$ cat src/rtl/fifo_burst_reader.sv
// Read side of the SDR sample FIFO: waits for START_LEVEL samples, then drains
// fixed-length frames onto a valid/ready stream, padding zeros on underflow.
module fifo_burst_reader #(
  parameter int DATA_W      = 12,
  parameter int BURST_LEN   = 16,
  parameter int START_LEVEL = 8,
  parameter int LVL_W       = 11
) (
  input  logic              tx_clk_i,
  input  logic              rst_i,
  input  logic [LVL_W-1:0]  fifo_level_i,
  input  logic              fifo_empty_i,
  output logic              fifo_rd_en_o,
  input  logic [DATA_W-1:0] fifo_rd_data_i,
  output logic [DATA_W-1:0] tx_data_o,
  output logic              tx_valid_o,
  input  logic              tx_ready_i,
  output logic              tx_sof_o,
  output logic              tx_eof_o,
  output logic              underflow_o,
  output logic              busy_o,
  output logic [15:0]       burst_cnt_o,
  output logic [15:0]       pad_cnt_o
);

  localparam int IDX_W = $clog2(BURST_LEN + 1);
  localparam logic [IDX_W-1:0] BL_C     = IDX_W'(BURST_LEN);
  localparam logic [IDX_W-1:0] LAST_IDX = IDX_W'(BURST_LEN - 1);
  localparam logic [LVL_W-1:0] START_C  = LVL_W'(START_LEVEL);

  // S_IDLE: waiting for the FIFO level; S_BURST: issuing reads/pads for one frame
  typedef enum logic {S_IDLE, S_BURST} state_t;
  state_t r_state, w_state_nxt;

  logic [IDX_W-1:0]  r_issued;
  logic              r_inflight, r_inf_sof, r_inf_eof;
  logic [DATA_W-1:0] r_buf_data [2];
  logic [1:0]        r_buf_sof, r_buf_eof;
  logic              r_wr_ptr, r_rd_ptr;
  logic [1:0]        r_buf_cnt;

  logic              w_pop, w_space_ok, w_can_issue, w_rd, w_pad, w_issue;
  logic              w_sof, w_eof, w_push, w_push_sof, w_push_eof;
  logic [DATA_W-1:0] w_push_data;
  logic [2:0]        w_used, w_limit;

  // Credit counts the in-flight read so its data always has a slot waiting.
  assign w_pop       = tx_valid_o & tx_ready_i;
  assign w_used      = {1'b0, r_buf_cnt} + {2'b0, r_inflight};
  assign w_limit     = 3'd2 + {2'b0, w_pop};
  assign w_space_ok  = w_used < w_limit;
  assign w_can_issue = (r_state == S_BURST) && (r_issued < BL_C) && w_space_ok;
  assign w_rd        = w_can_issue & ~fifo_empty_i;
  assign w_pad       = w_can_issue & fifo_empty_i & ~r_inflight;
  assign w_issue     = w_rd | w_pad;
  assign w_sof       = (r_issued == '0);
  assign w_eof       = (r_issued == LAST_IDX);

  // Pads require no read in flight, so the two push sources never collide.
  assign w_push      = r_inflight | w_pad;
  assign w_push_data = r_inflight ? fifo_rd_data_i : '0;
  assign w_push_sof  = r_inflight ? r_inf_sof : w_sof;
  assign w_push_eof  = r_inflight ? r_inf_eof : w_eof;

  always_comb begin
    w_state_nxt = r_state;
    case (r_state)
      S_IDLE:  if (fifo_level_i >= START_C) w_state_nxt = S_BURST;
      S_BURST: if (w_issue && (r_issued == LAST_IDX)) w_state_nxt = S_IDLE;
      default: w_state_nxt = S_IDLE;
    endcase
  end

  always_ff @(posedge tx_clk_i) begin
    if (rst_i) begin
      r_state     <= S_IDLE;
      r_issued    <= '0;
      r_inflight  <= 1'b0;
      r_inf_sof   <= 1'b0;
      r_inf_eof   <= 1'b0;
      for (int i = 0; i < 2; i++) r_buf_data[i] <= '0;
      r_buf_sof   <= '0;
      r_buf_eof   <= '0;
      r_wr_ptr    <= 1'b0;
      r_rd_ptr    <= 1'b0;
      r_buf_cnt   <= '0;
      burst_cnt_o <= '0;
      pad_cnt_o   <= '0;
    end else begin
      r_state <= w_state_nxt;
      if (r_state == S_IDLE)
        r_issued <= '0;
      else if (w_issue)
        r_issued <= r_issued + IDX_W'(1);
      r_inflight <= w_rd;
      r_inf_sof  <= w_sof;
      r_inf_eof  <= w_eof;
      if (w_push) begin
        r_buf_data[r_wr_ptr] <= w_push_data;
        r_buf_sof[r_wr_ptr]  <= w_push_sof;
        r_buf_eof[r_wr_ptr]  <= w_push_eof;
        r_wr_ptr             <= ~r_wr_ptr;
      end
      if (w_pop) r_rd_ptr <= ~r_rd_ptr;
      r_buf_cnt <= r_buf_cnt + {1'b0, w_push} - {1'b0, w_pop};
      if (w_pop && tx_eof_o) burst_cnt_o <= burst_cnt_o + 16'd1;
      if (w_pad && (pad_cnt_o != 16'hFFFF)) pad_cnt_o <= pad_cnt_o + 16'd1;
    end
  end

  always_ff @(posedge tx_clk_i) begin
    if (!rst_i) assert (!(w_push && !w_pop && (r_buf_cnt == 2'd2)));
  end

  assign tx_valid_o   = (r_buf_cnt != 2'd0);
  assign tx_data_o    = tx_valid_o ? r_buf_data[r_rd_ptr] : '0;
  assign tx_sof_o     = tx_valid_o & r_buf_sof[r_rd_ptr];
  assign tx_eof_o     = tx_valid_o & r_buf_eof[r_rd_ptr];
  assign fifo_rd_en_o = w_rd;
  assign underflow_o  = w_pad;
  assign busy_o       = (r_state == S_BURST);

endmodule

$ cat config.mk
export PLATFORM = ihp-sg13g2
export DESIGN_NAME = fifo_burst_reader
export DESIGN_NICKNAME = d
export VERILOG_FILES = /design/src/rtl/fifo_burst_reader.sv
export SDC_FILE = /design/constraint.sdc
export NUM_CORES = 1
export LEC_CHECK = 0
export BUFFER_PORTS_ARGS = -buffer_cell sg13g2_buf_1
export CORE_MARGIN = 20
export CORE_UTILIZATION = 45
export CTS_CLUSTER_DIAMETER = 80
export DETAILED_ROUTE_END_ITERATION = 16
export GPL_TIMING_DRIVEN = 0
export PLACE_DENSITY = 0.68
export SETUP_SLACK_MARGIN = 0.15
export SLEW_MARGIN = 20
export SYNTH_ARGS = -nofsm -noshare
export SYNTH_HDL_FRONTEND = slang
export SYNTH_SLANG_ARGS = --single-unit
$ cat constraint.sdc
create_clock -name tx_clk_i -period 1.7 [get_ports tx_clk_i]
set_input_delay 0.085 -clock tx_clk_i [delete_from_list [all_inputs] [get_ports tx_clk_i]]
set_output_delay 0.085 -clock tx_clk_i [all_outputs]
set_load 0.05 [all_outputs]
After elaboration in Yosys (flattened, before gate mapping)
Memories as Yosys holds them, arrays and structs flattened. A register that Yosys moved wholly into a read port is not among the register bits.
Index checks and enable logic that the tools add are counted.
{ "op_classes": {"eq_ne": 2, "mux": 25, "addsub": 7, "reduce_logical": 10, "magnitude_cmp": 6, "bitwise_logic": 13} }
{ "ops": {"columns": ["op", "n"], "rows": [
  ["12-bit two-way mux", 3],
  ["16-bit by 1-bit adder with 16-bit output (second input constant)", 2],
  ["1-bit two-way mux", 18],
  ["16-bit inequality test (second input constant)", 1],
  ["12-bit OR reduction", 1],
  ["11-bit by 4-bit greater-or-equal comparator with 1-bit output (second input constant)", 1],
  ["1-bit bitwise AND", 6],
  ["1-bit logical AND", 6],
  ["5-bit by 1-bit adder with 5-bit output (second input constant)", 1],
  ["5-bit by 4-bit equality test with 1-bit output (second input constant)", 1],
  ["5-bit zero test", 1],
  ["5-bit less-than comparator (second input constant)", 1],
  ["1-bit inverter", 5],
  ["2-bit bitwise mux", 2],
  ["1-bit by 2-bit less-than comparator with 1-bit output (second input constant)", 2],
  ["2-bit by 1-bit adder with 3-bit output", 1],
  ["2-bit by 1-bit adder with 3-bit output (first input constant)", 1],
  ["3-bit less-than comparator", 1],
  ["2-bit by 1-bit adder with 2-bit output", 1],
  ["1-bit bitwise OR", 2],
  ["1-bit case mux with 2 select lines", 1],
  ["2-bit nonzero test", 1],
  ["2-bit OR reduction", 1],
  ["2-bit by 1-bit subtractor with 2-bit output", 1],
  ["other kinds (2)", 2]
]} }
{ "totals": {"mem_count": 1, "ram_bits": 24, "out_inout_bits": 50, "wordCells": 76, "ff_bits": 49, "inputBits": 27} }
{ "mem_list": {"columns": ["name", "depth", "word_bits", "rd", "rd_clocked_by_memory_dff", "write_ports", "line", "text"], "rows": [
  ["r_buf_data", 2, 12, 1, 1, 2, "37", "logic [DATA_W-1:0] r_buf_data [2];"]
]} }

Logic depth before layout (Yosys ltp)
{ "logic_depth": {"word_depth": 13, "ltp_mapped": 7, "mapped_depth_nobuf": 6} }

Worst setup path after synthesis
No wires, ideal clock.
{ "synth_path": {"kind": "flip-flop to flip-flop", "start": "register r_state, in the netlist busy_o", "end": "register r_buf_eof[0]", "n_path_buf": 1, "setup_ps": 132, "path_slack_ps": 33, "period_less_slack_ps": 1667, "required_ps": 1568, "stages_incl_launch_ff": 7, "arrival_time_ps": 1535, "path_cell_list": "dfrbpq_1 > nand3b_1 > a21o_1 > buf_4 > nor2_1 > a22oi_1 > o21ai_1"} }
{ "synth_between": {"elab_chain_cells": 5} }
{ "synth_lines": {"columns": ["item", "line", "text"], "rows": [
  ["start: declaration", "33", "state_t r_state, w_state_nxt;"],
  ["start signal: assignment", "90", "r_state <= w_state_nxt;"],
  ["1-bit logical AND (2 in a row)", "52", "assign w_can_issue = (r_state == S_BURST) && (r_issued < BL_C) && w_space_ok;"],
  ["1-bit bitwise AND (2 in a row)", "54", "assign w_pad = w_can_issue & fifo_empty_i & ~r_inflight;"],
  ["named net underflow_o", "20", "output logic underflow_o,"],
  ["1-bit bitwise OR", "60", "assign w_push = r_inflight | w_pad;"],
  ["end signal: indexed assignment", "101", "r_buf_eof[r_wr_ptr] <= w_push_eof;"],
  ["end: declaration", "38", "logic [1:0] r_buf_sof, r_buf_eof;"]
]} }
The timed path passes the listed nets, and every way through them passes these cells.
A chain may end at the register's enable or synchronous reset.

Worst setup path after layout
{ "layout_path": {"start": "register r_state, in the netlist busy_o", "end": "output underflow_o"} }
{ "layout_between": {"elab_chain_cells": 4} }
{ "layout_lines": {"columns": ["item", "line"], "rows": [
  ["1-bit logical AND (2 in a row)", "52"],
  ["1-bit bitwise AND (2 in a row)", "54"],
  ["end: declaration", "20"]
]} }
Every way passes these cells.

==> flow_metrics.env <==
export IMPL_p_seq_frac=0.628
export IMPL_synthCells=428
export IMPL_yosysTopAreaCell="dfrbpq_1"
export IMPL_postLayoutSetupSlackWorst_ns=0.2159
export IMPL_vdd_ir_drop_max_uv=6444
export IMPL_dp_cells=591
export IMPL_wl_metal3_um=5834
export IMPL_rows=32
export IMPL_tns_ns=0
export IMPL_fmax_mhz=673.8
export IMPL_portBuffers=72
export IMPL_hold_depth=4
export IMPL_cp_start_kind="flip-flop"
export IMPL_path_max_fanout=8
export IMPL_antenna_found_initial=0
export IMPL_drive_gt1_frac=0.05024
export IMPL_clk_pin_slew_ns=0.03
export IMPL_maxCapViolations=0
export IMPL_yosysUniqueCellTypes=29
export IMPL_insertion_delay_ns=0.34
export IMPL_cts_inserted_buffers=17
export IMPL_syn_avg_cell_area_sq_um=16.08
export IMPL_critPathSlowestCell="dfrbpq_1"
export IMPL_clock_sinks=74
export IMPL_cts_root_buf="buf_4"
export IMPL_yosysSeqAreaShare=0.5269
export IMPL_cp_arrival_ns=1.40
export IMPL_drcViolationCount=0
export IMPL_fill_cells=837
export IMPL_grt_start_max_net_pins=17
export IMPL_rr_worst_depth=7
export IMPL_instances_no_fill=637
export IMPL_rr_endpoint="pad_cnt_o[6]"
export IMPL_crit_top_cell="buf_4"
export IMPL_grt_pass1_wl_um=21930
export IMPL_p_clk_frac=0.312
export IMPL_cts_path_max_buffers=2
export IMPL_area_growth_pct=28.01
export IMPL_synth_area_top_cells="dfrbpq_1, nand2_1, o21ai_1"
export IMPL_dr_wl_metal4_um=252
export IMPL_skew_ns=0.003628
export IMPL_hold_violations=0
export IMPL_timing_slew_headroom=0.8669
export IMPL_crit_path_end_kind="primary output"
export IMPL_layout_min_cycle_time_ns=1.484
export IMPL_crit_required_ns=1.62
export IMPL_intPower_w=0.003201
export IMPL_core_area_sq_um=14920
export IMPL_reg2reg_from="busy_o"
export IMPL_ys_seq_elements=74
export IMPL_nNetsFinal=660
export IMPL_taps=0
export IMPL_drv_fanout=1
export IMPL_power_density_nw_per_um2=436.6
export IMPL_status="finished, violations left"
export IMPL_hp_start="fifo_level_i[4]"
export IMPL_yosys_warnings=1
export IMPL_path_cells="nand3b_1 > buf_4 > a21o_1 > buf_4 > nor2_2 > buf_2"
export IMPL_criticalPathCategory="flip-flop to primary output"
export IMPL_grt_pass1_vias=3441
export IMPL_grt_usage=0.07332
export IMPL_dp_slack_ns=0.09270
export IMPL_combPwrFrac=0.060
export IMPL_drt_vias_per_instance=5.283
export IMPL_violations="max-fanout violations"
export IMPL_postRouteAntennaNets=0
export IMPL_die_width_um=163.7
export IMPL_synth_ff_type="dfrbpq_1"
export IMPL_wl_per_cell_um=21.99
export IMPL_cts_tree="done"
export IMPL_wl_metal2_um=7922
export IMPL_h_tree_depth=4
export IMPL_insertedDiodeCount=0
export IMPL_setup_viol=0
export IMPL_place_congestion=0.4952
export IMPL_syn_area_sq_um=6880
export IMPL_io_pins=77
export IMPL_cp_slowest_stage_delay_ns=0.24
export IMPL_max_slew_worst_pin_slew_ns=0.3336
export IMPL_rsz0062_at_grt="yes"
export IMPL_multi_input_area_sq_um=3032
export IMPL_die_h_um=163.7
export IMPL_drt_wl_total_um=14010
export IMPL_p_sw_w=0.0006438
export IMPL_grt_overflow_total=0
export IMPL_netSwitchingFraction=0.1674
export IMPL_via_count=3365
export IMPL_holdPathEnd="busy_o"
export IMPL_slew_violations=0
export IMPL_place_hpwl_um=10730
export IMPL_synth_top_cell_area_share=0.5269
export IMPL_yosysMostFrequentCell="dfrbpq_1"
export IMPL_synthTopCellsByCount="dfrbpq_1, nand2_1, nor2_1, o21ai_1, a21oi_1"
export IMPL_first_iter_violations=145
export IMPL_initial_core_util=0.4611
export IMPL_die_area_sq_um=26780
export IMPL_p_leak_nw=416.2
export IMPL_min_period_over_period=0.8730
export IMPL_hold_path_class="input pin to flip-flop"
export IMPL_ff_latch_area_sq_um=3627
export IMPL_first_pass_iters=4
export IMPL_r2r_slack_ns=0.25
-- worst max-delay path by stage --
| stage | startpoint | slack (ns) | endpoint |
|---|---|---|---|
| global route | busy_o | 0.09 | underflow_o |
| global placement | busy_o | 0.21 | pad_cnt_o[6] |
| finish | busy_o | 0.22 | underflow_o |
| floorplan | busy_o | 0.21 | pad_cnt_o[6] |
| CTS | busy_o | 0.11 | underflow_o |
| detailed placement | r_buf_cnt[0] | 0.09 | burst_cnt_o[14] |
-- critical path: cells and delay by family (launching register included) --
family	cells	cell delay, ns
AOI/OAI and AO/OA	1	0.11
and+or+nand+nor	2	0.30
DFF	1	0.24
buffers and inverters	3	0.41
-- cell usage in the layout, fill, tap and decap left out, types with 9 or more instances in the layout --
master         count
buf_8             16
dfrbpq_1          73
buf_1            111
dlygate4sd3_1     13
nor3_1            12
nand4_1           14
nand3_1            9
xnor2_1           17
o21ai_1           37
a21oi_1           30
nand2_1           67
tiehi             74
nor2_1            44
nand2b_1          22
inv_1             20
-- logic make-up (layout without fill, tap and decap cells) --
family | count (synthesis) | after routing | share of synthesized area
simple gates | 217 | 217 | 0.2745
flops | 74 | 74 | 0.5269
compound gates | 73 | 73 | 0.09968
buf+inv | 34 | 170 | 0.03402
xor+xnor | 24 | 24 | 0.05063
mux | 5 | 5 | 0.01319
other cells | 1 | 74 | 0.001055
-- layer usage --
layer,GRT usage,vias to the layer above,share of wire
Metal5,0,-,0
Metal1,-,1852,-
Metal2,0.1926,1457,0.57
Metal4,0.001721,0,0.018
Metal3,0.1091,56,0.42
-- layout make-up --
| class | instances | area share |
|---|---|---|
| Multi-Input combinational cell | 319 | 0.3443 |
| Clock buffer | 17 | 0.04450 |
| Sequential cell | 74 | 0.4118 |
| Buffer | 20 | 0.01792 |
| Timing Repair Buffer | 113 | 0.1082 |
| Clock inverter | 6 | 0.003708 |
| Tie cell | 74 | 0.06098 |
| Inverter | 14 | 0.008653 |
-- power groups by stage --
stage | Sequential (W) | Clock [W] | Combinational (W)
after floorplan | 0.00244 | 0 | 0.000129
after global routing | 0.00242 | 0.00131 | 0.000255
after global placement | 0.00244 | 0 | 0.000188
after detailed placement | 0.00244 | 0 | 0.000204
after CTS | 0.00241 | 0.00123 | 0.000225
final | 0.00242 | 0.00120 | 0.000230
-- metrics by stage --
stage                 util  hold WS, ns  instance area [sq um]  total power, W
global placement    0.5319       0.2677                   7936        0.002627
global route        0.5902      0.01633                   8807        0.003979
floorplan                -       0.2042                   7414        0.002569
detailed placement  0.5406       0.2756                   8067        0.002643
CTS                 0.5846      0.02580                   8724        0.003865
finish              0.5902      0.03402                   8807        0.003845
-- registers in the layout, summed over array words and instances (netlist names), named ones only --
| name | count |
|---|---|
| r_inf_sof | 1 |
| r_inf_eof | 1 |
| r_buf_eof | 2 |
| busy_o | 1 |
| r_wr_ptr | 1 |
| r_inflight | 1 |
| pad_cnt_o | 16 |
| r_rd_ptr | 1 |
| r_buf_data | 24 |
| burst_cnt_o | 16 |
| r_buf_sof | 2 |
| r_issued | 5 |
| r_buf_cnt | 2 |
-- timing repair --
| action | CTS | global route |
|---|---|---|
| hold buffers | 13 | 0 |
| resized for setup | 2 | 5 |
| setup buffers | 2 | 8 |
| endpoints found under the setup margin | 21 | 35 |
| hold endpoints to repair | 25 | 0 |
| pin swaps | 2 | 3 |
Note: power is estimated with default switching activity, not from simulation.
